===== config.mk =====
export PLATFORM = asap7
export DESIGN_NAME = oam_dma_arbiter_flat
export DESIGN_NICKNAME = d
export VERILOG_FILES = /design/src/rtl/oam_dma_arbiter_if.sv /design/src/rtl/oam_dma_arbiter.sv /design/src/flat_wrapper.sv
export SDC_FILE = /design/constraint.sdc
export NUM_CORES = 1
export LEC_CHECK = 0
export ABC_CLOCK_PERIOD_IN_PS = 590
export BUFFER_PORTS_ARGS = -buffer_cell BUFx2_ASAP7_75t_R
export CORE_MARGIN = 1.5
export CORE_UTILIZATION = 52
export CORNER = WC
export CTS_CLUSTER_DIAMETER = 25
export DETAILED_ROUTE_END_ITERATION = 8
export GPL_ROUTABILITY_DRIVEN = 0
export PLACE_DENSITY = 0.92
export SLEW_MARGIN = 30
export SYNTH_ARGS = -nofsm -noshare
export SYNTH_HDL_FRONTEND = slang
export SYNTH_SLANG_ARGS = --single-unit

===== constraint.sdc =====
# times in ps, capacitances in fF
create_clock -name clock_i -period 590 [get_ports clock_i]
set_input_delay 29.5 -clock clock_i [delete_from_list [all_inputs] [get_ports clock_i]]
set_output_delay 29.5 -clock clock_i [all_outputs]
set_load 10 [all_outputs]

===== src/rtl/oam_dma_arbiter_if.sv =====
// Bus bundle shared by the CPU, the OAM DMA arbiter and the memory map decoder.
// The slave modport is the arbiter's view; master is the surrounding system's view.
interface oam_dma_arbiter_if;
  logic [15:0] cpu_address_i;
  logic        cpu_address_valid_i;
  logic [7:0]  cpu_data_i;
  logic        cpu_data_write_i;
  logic [7:0]  cpu_data_o;
  logic        cpu_data_valid_o;
  logic [15:0] mem_address_o;
  logic        mem_read_o;
  logic        mem_write_o;
  logic [7:0]  mem_data_o;
  logic [7:0]  mem_data_i;
  logic        mem_data_valid_i;

  modport slave (
    input  cpu_address_i,
    input  cpu_address_valid_i,
    input  cpu_data_i,
    input  cpu_data_write_i,
    input  mem_data_i,
    input  mem_data_valid_i,
    output cpu_data_o,
    output cpu_data_valid_o,
    output mem_address_o,
    output mem_read_o,
    output mem_write_o,
    output mem_data_o
  );

  modport master (
    output cpu_address_i,
    output cpu_address_valid_i,
    output cpu_data_i,
    output cpu_data_write_i,
    output mem_data_i,
    output mem_data_valid_i,
    input  cpu_data_o,
    input  cpu_data_valid_o,
    input  mem_address_o,
    input  mem_read_o,
    input  mem_write_o,
    input  mem_data_o
  );
endinterface


===== src/rtl/oam_dma_arbiter.sv =====
// Memory bus arbiter between the CPU and the OAM DMA engine: CPU passthrough when idle,
// page-to-OAM copy (one read + one write per byte) on CPU bus ticks when triggered.
module oam_dma_arbiter #(
  parameter logic [15:0] DMA_REG_ADDR    = 16'h4014,
  parameter logic [15:0] OAM_DATA_ADDR   = 16'h2004,
  parameter int unsigned TRANSFER_LENGTH = 32'd256
) (
  input  logic                   clock_i,
  input  logic                   reset_i,
  input  logic                   bus_tick_i,
  oam_dma_arbiter_if.slave       bus,
  output logic                   dma_active_o
);

  localparam logic [2:0] IDLE  = 3'd0;
  localparam logic [2:0] HALT  = 3'd1;
  localparam logic [2:0] ALIGN = 3'd2;
  localparam logic [2:0] READ  = 3'd3;
  localparam logic [2:0] WRITE = 3'd4;

  localparam logic [7:0] LAST_INDEX = 8'(TRANSFER_LENGTH - 32'd1);

  logic [2:0] r_state;
  logic [2:0] w_state_nxt;
  logic [7:0] r_index;
  logic [7:0] w_index_nxt;
  logic [7:0] r_page;
  logic [7:0] w_page_nxt;
  logic [7:0] r_latch;
  logic [7:0] w_latch_nxt;
  logic       r_tick_parity;
  logic       r_dma_active;
  logic       w_trigger;
  logic       w_last_byte;

  function automatic logic f_next_parity(input logic parity, input logic tick);
    return parity ^ tick;
  endfunction

  // Trigger detect and last-byte detect
  always_comb begin
    w_trigger   = (r_state == IDLE) & bus.cpu_address_valid_i & bus.cpu_data_write_i &
                  (bus.cpu_address_i == DMA_REG_ADDR);
    w_last_byte = (r_index == LAST_INDEX);
  end

  // Next-state logic; the index wraps inside the page and never carries into it
  always_comb begin
    w_state_nxt = r_state;
    w_index_nxt = r_index;
    w_page_nxt  = r_page;
    w_latch_nxt = r_latch;
    case (r_state)
      IDLE: begin
        if (w_trigger) begin
          w_state_nxt = HALT;
          w_page_nxt  = bus.cpu_data_i;
          w_index_nxt = 8'd0;
        end else begin
          w_state_nxt = IDLE;
        end
      end
      HALT: begin
        // An odd parity here means the first read would land on the wrong half-cycle
        if (r_tick_parity) begin
          w_state_nxt = ALIGN;
        end else begin
          w_state_nxt = READ;
        end
      end
      ALIGN: begin
        w_state_nxt = READ;
      end
      READ: begin
        if (bus.mem_data_valid_i) begin
          w_latch_nxt = bus.mem_data_i;
          w_state_nxt = WRITE;
        end else begin
          w_state_nxt = READ;
        end
      end
      WRITE: begin
        if (w_last_byte) begin
          w_state_nxt = IDLE;
          w_index_nxt = 8'd0;
        end else begin
          w_state_nxt = READ;
          w_index_nxt = r_index + 8'd1;
        end
      end
      default: begin
        w_state_nxt = IDLE;
        w_index_nxt = 8'd0;
      end
    endcase
  end

  // State registers advance only on bus ticks
  always_ff @(posedge clock_i or negedge reset_i) begin
    if (!reset_i) begin
      r_state       <= IDLE;
      r_index       <= 8'd0;
      r_page        <= 8'd0;
      r_latch       <= 8'd0;
      r_tick_parity <= 1'b0;
      r_dma_active  <= 1'b0;
    end else begin
      r_tick_parity <= f_next_parity(r_tick_parity, bus_tick_i);
      if (bus_tick_i) begin
        r_state      <= w_state_nxt;
        r_index      <= w_index_nxt;
        r_page       <= w_page_nxt;
        r_latch      <= w_latch_nxt;
        r_dma_active <= (w_state_nxt != IDLE);
      end
    end
  end

  assign dma_active_o = r_dma_active;

  // Bus output mux: passthrough in IDLE, engine-driven otherwise with the CPU stalled
  always_comb begin
    bus.cpu_data_o       = bus.mem_data_i;
    bus.cpu_data_valid_o = 1'b0;
    bus.mem_address_o    = {r_page, r_index};
    bus.mem_read_o       = 1'b0;
    bus.mem_write_o      = 1'b0;
    bus.mem_data_o       = r_latch;
    case (r_state)
      IDLE: begin
        bus.mem_address_o    = bus.cpu_address_i;
        bus.mem_read_o       = bus.cpu_address_valid_i & ~bus.cpu_data_write_i;
        bus.mem_write_o      = bus.cpu_data_write_i & bus.cpu_address_valid_i;
        bus.mem_data_o       = bus.cpu_data_i;
        bus.cpu_data_valid_o = bus.mem_data_valid_i;
      end
      HALT, ALIGN: begin
        bus.mem_read_o  = 1'b0;
        bus.mem_write_o = 1'b0;
      end
      READ: begin
        bus.mem_read_o = 1'b1;
      end
      WRITE: begin
        bus.mem_address_o = OAM_DATA_ADDR;
        bus.mem_write_o   = 1'b1;
      end
      default: begin
        bus.mem_read_o  = 1'b0;
        bus.mem_write_o = 1'b0;
      end
    endcase
  end

endmodule


===== src/flat_wrapper.sv =====
// flat-port wrapper written by rule: the top's interface ports become plain ports
module oam_dma_arbiter_flat 
#(
  parameter logic [15:0] DMA_REG_ADDR    = 16'h4014,
  parameter logic [15:0] OAM_DATA_ADDR   = 16'h2004,
  parameter int unsigned TRANSFER_LENGTH = 32'd256
)
  (clock_i, reset_i, bus_tick_i, dma_active_o, bus_cpu_address_i, bus_cpu_address_valid_i, bus_cpu_data_i, bus_cpu_data_write_i, bus_mem_data_i, bus_mem_data_valid_i, bus_cpu_data_o, bus_cpu_data_valid_o, bus_mem_address_o, bus_mem_read_o, bus_mem_write_o, bus_mem_data_o);
  oam_dma_arbiter_if bus_i ();
  input  logic clock_i;
  input  logic reset_i;
  input  logic bus_tick_i;
  output logic dma_active_o;
  input wire logic [$bits(bus_i.cpu_address_i)-1:0] bus_cpu_address_i;
  input wire logic [$bits(bus_i.cpu_address_valid_i)-1:0] bus_cpu_address_valid_i;
  input wire logic [$bits(bus_i.cpu_data_i)-1:0] bus_cpu_data_i;
  input wire logic [$bits(bus_i.cpu_data_write_i)-1:0] bus_cpu_data_write_i;
  input wire logic [$bits(bus_i.mem_data_i)-1:0] bus_mem_data_i;
  input wire logic [$bits(bus_i.mem_data_valid_i)-1:0] bus_mem_data_valid_i;
  output wire logic [$bits(bus_i.cpu_data_o)-1:0] bus_cpu_data_o;
  output wire logic [$bits(bus_i.cpu_data_valid_o)-1:0] bus_cpu_data_valid_o;
  output wire logic [$bits(bus_i.mem_address_o)-1:0] bus_mem_address_o;
  output wire logic [$bits(bus_i.mem_read_o)-1:0] bus_mem_read_o;
  output wire logic [$bits(bus_i.mem_write_o)-1:0] bus_mem_write_o;
  output wire logic [$bits(bus_i.mem_data_o)-1:0] bus_mem_data_o;
  assign bus_i.cpu_address_i = bus_cpu_address_i;
  assign bus_i.cpu_address_valid_i = bus_cpu_address_valid_i;
  assign bus_i.cpu_data_i = bus_cpu_data_i;
  assign bus_i.cpu_data_write_i = bus_cpu_data_write_i;
  assign bus_i.mem_data_i = bus_mem_data_i;
  assign bus_i.mem_data_valid_i = bus_mem_data_valid_i;
  assign bus_cpu_data_o = bus_i.cpu_data_o;
  assign bus_cpu_data_valid_o = bus_i.cpu_data_valid_o;
  assign bus_mem_address_o = bus_i.mem_address_o;
  assign bus_mem_read_o = bus_i.mem_read_o;
  assign bus_mem_write_o = bus_i.mem_write_o;
  assign bus_mem_data_o = bus_i.mem_data_o;
  oam_dma_arbiter #(.DMA_REG_ADDR(DMA_REG_ADDR), .OAM_DATA_ADDR(OAM_DATA_ADDR), .TRANSFER_LENGTH(TRANSFER_LENGTH)) u_core (.clock_i(clock_i), .reset_i(reset_i), .bus_tick_i(bus_tick_i), .bus(bus_i), .dma_active_o(dma_active_o));
endmodule

==> metrics.log, run 1 <==
INFO  metric p_int = 0.1419 mW
INFO  metric m2_usage = 0.1598
INFO  metric clock-sinks = 29
INFO  metric r2r-start = u_core.r_state[2]
INFO  metric synth_sequential_area_ratio = 0.3873
INFO  metric rrSetupSlack = 106 ps
INFO  metric reg2reg_depth = 6
INFO  metric critical_path.slowest_cell = DFFASRHQNx1_ASAP7_75t_R
INFO  metric unique_masters_post_synth = 24
INFO  metric endpoint_kind = primary output
INFO  metric core = 51.55 sq um
INFO  metric synthDominantAreaCellType = DFFASRHQNx1_ASAP7_75t_R
INFO  metric final.setup.tns = 0 ps
INFO  metric final.period_utilization = 0.8281
INFO  metric port_buffers = 73
INFO  metric irDropWorstVdd = 1834 uV
INFO  metric routed_wl = 719 um
INFO  metric timing_worst_slew_pin_value = 210.6 ps
INFO  metric dp_hpwl = 548 um
INFO  metric power_switching = 0.1598 mW
INFO  metric cts.htree.levels = 2
INFO  metric report.final.setup_viol = 0
INFO  metric crit_family = simple AND/OR/NAND/NOR gates
INFO  metric utilization = 0.7245
INFO  metric clk_path_buf_depth = 2
INFO  metric ioPinCount = 74
INFO  metric critical_path_peak_fanout = 16
INFO  metric fin_crit = 488.6 ps
INFO  metric ws_path_type = reg2out
INFO  metric worst_hold_slack = 6.080 ps
INFO  metric cts_tree = built
INFO  metric die_footprint = 107.9 sq um
INFO  metric slowest_delay = 131 ps
INFO  metric switching_share = 0.5289
INFO  metric grt_pass1_vias = 2,362
INFO  metric cp.buffers_inverters = 1
INFO  metric numPlacedInstances = 363
INFO  metric leading_cell_types_by_total_area_after_synthesis = DFFASRHQNx1_ASAP7_75t_R, AO21x1_ASAP7_75t_R, OA21x2_ASAP7_75t_R
INFO  metric clockRootBuffer = BUFx2_ASAP7_75t_R
INFO  metric rsz0062_at_grt = no
INFO  metric power_per_standard_cell_area = 8087 nW/um^2
INFO  metric top_usage_layer = M3
INFO  metric antenna_left = 0
INFO  metric grt-ovfl-total = 0
INFO  metric path_clk_slew = 47 ps
INFO  metric power_share_of_the_clock_group = 0.114
INFO  metric num-nets-final = 374
INFO  metric timing.final.hold_violations = 0
INFO  metric grt_start_max_net_pins = 30
INFO  metric final_layout_size_suffix_gt1_frac = 0.4125
INFO  metric drt_pass1_iterations = 4
INFO  metric syn_area = 28.39 sq um
INFO  metric avgSynthCellArea = 0.1240 sq um
INFO  metric critical_path.reg2reg.endpoint = u_core.r_latch[3]
INFO  metric critical_path_arrival = 459 ps
INFO  metric m4_usage = 0.03327
INFO  metric status = finished clean
INFO  metric floorplan.rows = 26
INFO  metric groute.usage.overall = 0.08080
INFO  metric area_growth_syn_to_layout = 31.59%
INFO  metric critical_path.endpoint = bus_mem_address_o[13]
INFO  metric power_frac_seq = 0.226
INFO  metric slew_headroom = 0.3419
INFO  metric post_synth_inst_count = 229
INFO  metric critical_path_cell_count = 4
INFO  metric grt_pass1_wl = 1142 um
INFO  metric vias_per_cell = 6.663
INFO  metric post-synth-top-area-fraction = 0.3873
INFO  metric synth-seq-cells = 29
INFO  metric dieHeight = 10.39 um
INFO  metric ys_warn_count = 1
INFO  metric count_of_routing_violations_after_the_opening_detailed_route_iteration = 17
INFO  metric routed_wire_length_per_instance = 1.848 um
INFO  metric grtUsagem3 = 0.1703
INFO  metric critical_path.cell_chain = NAND2x1 > OR3x1 > OA21x2 > BUFx2
INFO  metric numCtsBuffers = 5
INFO  metric clk-insertion-delay-late = 75 ps
INFO  metric die-width = 10.39 um
INFO  metric worst_setup_path_startpoint = u_core.r_state[1]
INFO  metric effective_utilization_at_floorplan = 0.5506
INFO  metric max_cap_viol_count = 0
INFO  metric p_comb_frac = 0.659
INFO  metric n_fill_cell = 264
INFO  metric timing.final.max_slew_violations = 0
INFO  metric antennaDiodeCount = 0
INFO  metric setup.worst_path.start_class = register
INFO  metric skew = 8.723 ps
INFO  metric drcViolationCount = 0
INFO  metric finalNonFillerCells = 389
INFO  metric critical_path_required = 561 ps
INFO  metric p_leak = 402.5 nW
INFO  metric cts_post_setup_buffers_inserted = 0
INFO  metric hold_path.class = in2async
INFO  metric fmaxAchievable = 2.047 GHz
INFO  metric detailroute.via_count = 2,592
layer usage:
layer | up-vias | wire length [um]
M7 | - | 0
M6 | 0 | 0
M5 | 0 | 34
M4 | 38 | 87
M3 | 206 | 368
M2 | 1378 | 228
M1 | 970 | -
final cells by class:
| type | instances | area [sq um] | share of cell area |
|---|---|---|---|
| clock buffer | 8 | 0.8456 | 0.02264 |
| tie | 29 | 1.268 | 0.03396 |
| tap | 52 | 1.516 | 0.04059 |
| multi-input combinational | 146 | 14.24 | 0.3813 |
| sequential | 29 | 10.99 | 0.2943 |
| timing repair buffer | 97 | 7.261 | 0.1944 |
| inverter | 28 | 1.225 | 0.03279 |
metrics by stage:
step	power [mW]	setup slack [ps]	instance area (sq um)
3_3_place_gp	0.2600	126.7	34.64
5_1_grt	0.3103	82.17	37.35
4_1_cts	0.3016	102.0	37.35
6_report	0.3021	101.4	37.35
3_5_place_dp	0.2663	115.9	35.20
2_1_floorplan	0.2287	153.2	29.61
worst min path at each step:
stage	start	end	slack, ps	depth (start not counted)
2_1_floorplan	reset_i	u_core.dma_active_o	1	0
3_3_place_gp	bus_mem_data_i[7]	u_core.r_latch[7]	71	2
3_5_place_dp	bus_mem_data_i[7]	u_core.r_latch[7]	72	2
4_1_cts	reset_i	u_core.r_page[0]	6	2
5_1_grt	bus_cpu_data_i[3]	u_core.r_page[3]	5	3
6_report	reset_i	u_core.r_index[6]	6	2
cell usage in the layout (no fill, tap or decap):
cell type and count:
OR3x1_ASAP7_75t_R 6, OA22x2_ASAP7_75t_R 4, NOR2x1_ASAP7_75t_R 10, OR5x1_ASAP7_75t_R 6, AO21x1_ASAP7_75t_R 30, AND2x2_ASAP7_75t_R 5, OA211x2_ASAP7_75t_R 3, OAI21x1_ASAP7_75t_R 2
BUFx6f_ASAP7_75t_R 1, NOR3x1_ASAP7_75t_R 1, AO32x1_ASAP7_75t_R 5, BUFx10_ASAP7_75t_R 2, AOI21x1_ASAP7_75t_R 2, AND2x4_ASAP7_75t_R 1, TIEHIx1_ASAP7_75t_R 29, BUFx2_ASAP7_75t_R 98
BUFx3_ASAP7_75t_R 2, XNOR2x2_ASAP7_75t_R 1, OR4x1_ASAP7_75t_R 8, AND5x1_ASAP7_75t_R 2, INVx1_ASAP7_75t_R 28, AND3x1_ASAP7_75t_R 21, NAND2x1_ASAP7_75t_R 18, AO22x1_ASAP7_75t_R 1
BUFx4f_ASAP7_75t_R 2, OA21x2_ASAP7_75t_R 20, DFFASRHQNx1_ASAP7_75t_R 29
cell families (layout without fill, tap and decap cells):
group / count (synthesis) / after routing / share of synthesized area
AND/OR/NAND/NOR: 78 / 78 / 0.2573
other: 1 / 29 / 0.001541
AO/OA/AOI/OAI: 67 / 67 / 0.2388
flip-flops: 29 / 29 / 0.3873
XOR/XNOR: 1 / 1 / 0.005650
buffers and inverters: 53 / 133 / 0.1094
cell usage after synthesis (all sizes together):
master and instances:
AOI21 2, AND3 21, DFFASRHQN 29, NOR3 1, NAND2 18, OA22 4
OA211 3, OR4 8, AO32 5, OR5 6, OR3 6, NOR2 10
AND5 2, XNOR2 1, AO22 1, AO21 30, INV 28, OA21 20
TIEHI 1, OAI21 2, BUF 25, AND2 6
power by group through the flow:
stage | registers (mW) | clock network (mW) | logic (mW)
after global routing | 0.0692 | 0.0361 | 0.205
final | 0.0683 | 0.0346 | 0.199
after detailed placement | 0.0691 | 0 | 0.197
after CTS | 0.0679 | 0.0345 | 0.199
after global placement | 0.0685 | 0 | 0.192
after floorplan | 0.0667 | 0 | 0.162
state kept, by name, summed over array words and instances, names as in the netlist:
| name | count |
|---|---|
| u_core.r_tick_parity | 1 |
| u_core.r_latch | 8 |
| u_core.r_state | 3 |
| u_core.r_index | 8 |
| u_core.r_page | 8 |
| u_core.dma_active_o | 1 |
timing repair:
| item | CTS | global route |
|---|---|---|
| gates resized for setup | 0 | 0 |
| hold buffers | 18 | 0 |
| endpoints found under the hold margin | 46 | 0 |
worst reg2reg max path, stage by stage (launching register included):
cell	delay [ps]
DFFASRHQNx1_ASAP7_75t_R	127
INVx1_ASAP7_75t_R	75
OR5x1_ASAP7_75t_R	106
BUFx3_ASAP7_75t_R	54
BUFx4f_ASAP7_75t_R	42
NAND2x1_ASAP7_75t_R	20
OA21x2_ASAP7_75t_R	35
Power figures use the tool's default switching activity.
==> run 2: changes to the inputs <==
ABC_AREA = 1   (was unset)
ABC_CLOCK_PERIOD_IN_PS = 420   (was 590)
CORE_UTILIZATION = 48   (was 52)
PLACE_DENSITY = 0.88   (was 0.92)
clock period = 420 ps   (was 590 ps; I/O delays follow)
==> run 2 against run 1 <==
Net effect: the flow now finishes with violations (negative hold slack, negative setup slack); sequential power grew 20%; clock power rose by 44%; die area increased by 18%; via count is 11% higher; critical path depth up 2; highest routed layer unchanged; synthesized cell count increased by 18%; clock skew decreased by 2.3 ps; non-clock buffer count increased by 21; design area rose by 24%; clock-buffer cell count down 1.
==> metrics.log, run 2 <==
INFO  metric rrSetupSlack = 14 ps (was 106 ps)
INFO  metric power_frac_seq = 0.163 (was 0.226)
INFO  metric p_int = 0.2413 mW (was 0.1419 mW)
INFO  metric count_of_routing_violations_after_the_opening_detailed_route_iteration = 77 (was 17)
INFO  metric worst_hold_slack = -0.8170 ps (was 6.080 ps)
INFO  metric power_switching = 0.2611 mW (was 0.1598 mW)
INFO  metric skew = 6.433 ps (was 8.723 ps)
INFO  metric path_clk_slew = 47 ps (about the same)
INFO  metric irDropWorstVdd = 3332 uV (was 1834 uV)
INFO  metric effective_utilization_at_floorplan = 0.4934 (was 0.5506)
INFO  metric routed_wire_length_per_instance = 1.841 um (was 1.848 um)
INFO  metric dominant_register_cell_in_the_synthesized_netlist = DFFASRHQNx1_ASAP7_75t_R (unchanged)
INFO  metric synth-seq-cells = 29 (unchanged)
INFO  metric ff_latch_area = 10.99 sq um (unchanged)
INFO  metric fin_crit = 427.3 ps
INFO  metric n_fill_cell = 300 (was 264)
INFO  metric timing.final.max_slew_violations = 0 (unchanged)
INFO  metric avgSynthCellArea = 0.1211 sq um (was 0.1240 sq um)
INFO  metric finalPower = 0.5029 mW (was 0.3021 mW)
INFO  metric area_growth_syn_to_layout = 41.47% (was 31.59%)
INFO  metric grt-ovfl-total = 0 (unchanged)
INFO  metric power_per_standard_cell_area = 10,840 nW/um^2 (was 8087 nW/um^2)
INFO  metric final_cell_mix = BUFx2_ASAP7_75t_R, INVx1_ASAP7_75t_R, NOR2x1_ASAP7_75t_R (was BUFx2_ASAP7_75t_R, AO21x1_ASAP7_75t_R, DFFASRHQNx1_ASAP7_75t_R, TIEHIx1_ASAP7_75t_R, INVx1_ASAP7_75t_R)
INFO  metric hold_start = bus_cpu_data_i[7]
INFO  metric min_to = u_core.r_page[7]
INFO  metric detailroute.via_count = 2,874 (was 2,592)
INFO  metric cts_tree = built (unchanged)
INFO  metric area_used_by_multi_input_combinational_logic = 18.25 sq um (was 14.24 sq um)
INFO  metric final.period_utilization = 1.017
INFO  metric ioPinCount = 74 (unchanged)
INFO  metric antenna_left = 0 (unchanged)
INFO  metric fmaxAchievable = 2.340 GHz
INFO  metric rsz0062_at_grt = yes (was no)
INFO  metric port_buffers = 73 (unchanged)
INFO  metric clk-insertion-delay-late = 75 ps (about the same)
INFO  metric report.final.setup_viol = 9 (was 0)
INFO  metric power_share_of_the_clock_group = 0.099 (was 0.114)
INFO  metric max_cap_viol_count = 0 (unchanged)
INFO  metric switching_share = 0.5191 (was 0.5289)
INFO  metric synthDominantAreaCellType = DFFASRHQNx1_ASAP7_75t_R (unchanged)
INFO  metric setup.worst_path.start_class = register (unchanged)
INFO  metric core = 66.48 sq um (was 51.55 sq um)
INFO  metric routed_wl = 858 um (was 719 um)
INFO  metric worst_slack = -7.265 ps (was 101.4 ps)
INFO  metric unique_masters_post_synth = 29 (was 24)
INFO  metric biggestRegsByFlops = u_core.r_index (8), u_core.r_latch (8), u_core.r_page (8) (unchanged)
INFO  metric dp_hpwl = 634.3 um (was 548 um)
INFO  metric clk_path_buf_depth = 2 (unchanged)
INFO  metric synth.top_cells.by_count = INVx1_ASAP7_75t_R, NOR2x1_ASAP7_75t_R, DFFASRHQNx1_ASAP7_75t_R (was AO21x1_ASAP7_75t_R, DFFASRHQNx1_ASAP7_75t_R, INVx1_ASAP7_75t_R)
INFO  metric num-nets-final = 443 (was 374)
INFO  metric p_leak = 546.0 nW (was 402.5 nW)
INFO  metric timing_worst_slew_pin_value = 195.4 ps (was 210.6 ps)
INFO  metric holdPathStages = 4
INFO  metric groute.usage.overall = 0.08064 (was 0.08080)
INFO  metric critical_path_arrival = 406 ps (was 459 ps)
INFO  metric syn_area = 32.81 sq um (was 28.39 sq um)
INFO  metric drcViolationCount = 0 (unchanged)
INFO  metric status = finished with violations (was finished clean)
INFO  metric die-width = 11.27 um (was 10.39 um)
INFO  metric post_synth_inst_count = 271 (was 229)
INFO  metric die_footprint = 126.9 sq um (was 107.9 sq um)
INFO  metric synth_sequential_area_ratio = 0.3351 (was 0.3873)
INFO  metric async_reset_ff_frac = 1.000 (unchanged)
INFO  metric timing.final.hold_violations = 2 (was 0)
INFO  metric reg2reg_depth = 9 (was 6)
INFO  metric critical_path_peak_fanout = 15 (was 16)
INFO  metric leading_cell_types_by_total_area_after_synthesis = DFFASRHQNx1_ASAP7_75t_R, OAI21x1_ASAP7_75t_R, NOR2x1_ASAP7_75t_R (was DFFASRHQNx1_ASAP7_75t_R, AO21x1_ASAP7_75t_R, OA21x2_ASAP7_75t_R)
INFO  metric dieHeight = 11.27 um (was 10.39 um)
INFO  metric hold_path.class = in2reg (was in2async)
INFO  metric ws_path_type = reg2out (unchanged)
INFO  metric grt_start_max_net_pins = 30 (unchanged)
INFO  metric cts.htree.levels = 2 (unchanged)
INFO  metric grt_pass1_vias = 2,787 (was 2,362)
INFO  metric slew_headroom = 0.3892 (was 0.3419)
INFO  metric violations_in_the_final_reports = negative hold slack, negative setup slack
INFO  metric final.setup.tns = -34.54 ps (was 0 ps)
INFO  metric ys_warn_count = 1 (unchanged)
INFO  metric drt_pass1_iterations = 3 (was 4)
INFO  metric critical_path.reg2reg.endpoint = u_core.r_index[4] (was u_core.r_latch[3])
INFO  metric clockRootBuffer = BUFx2_ASAP7_75t_R (unchanged)
INFO  metric grt_pass1_wl = 1314 um (was 1142 um)
INFO  metric p_comb_frac = 0.737 (was 0.659)
INFO  metric clock-sinks = 29 (unchanged)
INFO  metric critical_path_required = 399 ps (was 561 ps)
INFO  metric most_common_cell_in_the_netlist = INVx1_ASAP7_75t_R (was AO21x1_ASAP7_75t_R)
INFO  metric antennaDiodeCount = 0 (unchanged)
INFO  metric final_layout_size_suffix_gt1_frac = 0.3966 (was 0.4125)
INFO  metric r2r-start = u_core.r_state[1] (was u_core.r_state[2])
INFO  metric numCtsBuffers = 5 (unchanged)
INFO  metric floorplan.rows = 30 (was 26)
INFO  metric vias_per_cell = 6.167 (was 6.663)
INFO  metric layout.cells.most_common = BUFx2_ASAP7_75t_R (unchanged)
INFO  metric endpoint_kind = primary output (unchanged)
INFO  metric post-synth-top-area-fraction = 0.3351 (was 0.3873)
## run 2: layout make-up
type / instances / share of cell area
Multi-Input combinational cell: 169 / 0.3933
Clock buffer: 7 / 0.01665
Inverter: 53 / 0.05309
Tie cell: 29 / 0.02733
Timing Repair Buffer: 118 / 0.2331
Sequential cell: 29 / 0.2369
Tap cell: 60 / 0.03770
Clock inverter: 1 / 0.001885
## run 2: per-layer routing
layer	track usage	vias up	wire length, um	share of wire
M1	-	1102	-	-
M2	0.1739	1511	298	0.35
M5	0.02490	0	41	0.048
M3	0.1701	228	424	0.49
M7	0	-	0	0
M4	0.02152	33	94	0.11
M6	0	0	0	0
## run 2: critical path: stages (launching register included)
cell	delay [ps]
DFFASRHQNx1_ASAP7_75t_R	104
BUFx3_ASAP7_75t_R	42
NAND3x2_ASAP7_75t_R	33
BUFx6f_ASAP7_75t_R	46
NOR2x1_ASAP7_75t_R	24
AO21x1_ASAP7_75t_R	40
BUFx6f_ASAP7_75t_R	36
## run 2: worst max-delay path by stage
| stage | start | to | slack, ps | depth (start not counted) |
|---|---|---|---|---|
| after floorplan | u_core.r_state[2] | u_core.dma_active_o | 5 | 6 |
| after global placement | u_core.r_state[0] | u_core.r_index[6] | 16 | 6 |
| after detailed placement | u_core.r_state[0] | u_core.r_index[6] | 5 | 6 |
| after CTS | u_core.r_state[2] | bus_mem_write_o | -6 | 5 |
| after global routing | u_core.r_state[2] | bus_mem_write_o | -17 | 5 |
| final | u_core.r_state[1] | bus_mem_data_o[6] | -7 | 6 |
## run 2: kinds of logic after synthesis
kind of cell,Yosys count,share of synthesized area
simple gates,92,0.2787
compound gates,75,0.2556
buf+inv,72,0.1196
flops,29,0.3351
xor+xnor,2,0.009778
other cells,1,0.001333
## run 2: what timing repair did
item,4_1_cts,5_1_grt
gates resized for setup,45,61
hold endpoints to repair,46,0
setup buffers,8,3
endpoints found under the setup margin,26,45
pin swaps,4,6
hold buffers,22,0
## run 2: power by group through the flow
stage	sequential, mW	combinational, mW	clock, mW
6_report	0.0822	0.371	0.0499
5_1_grt	0.0830	0.382	0.0514
4_1_cts	0.0818	0.334	0.0494
3_5_place_dp	0.0856	0.292	0
3_3_place_gp	0.0853	0.289	0
2_1_floorplan	0.0818	0.243	0
## run 2: through the flow
| stage | cell area [sq um] | utilization | setup WS [ps] | instances |
|---|---|---|---|---|
| after floorplan | 34.03 | - | 4.709 | 299 |
| after global placement | 40.43 | 0.6081 | 15.96 | 425 |
| after detailed placement | 40.43 | 0.6081 | 5.344 | 425 |
| after CTS | 44.57 | 0.6704 | -6.272 | 463 |
| after global routing | 46.41 | 0.6980 | -17.49 | 466 |
| final | 46.41 | 0.6980 | -7.265 | 466 |
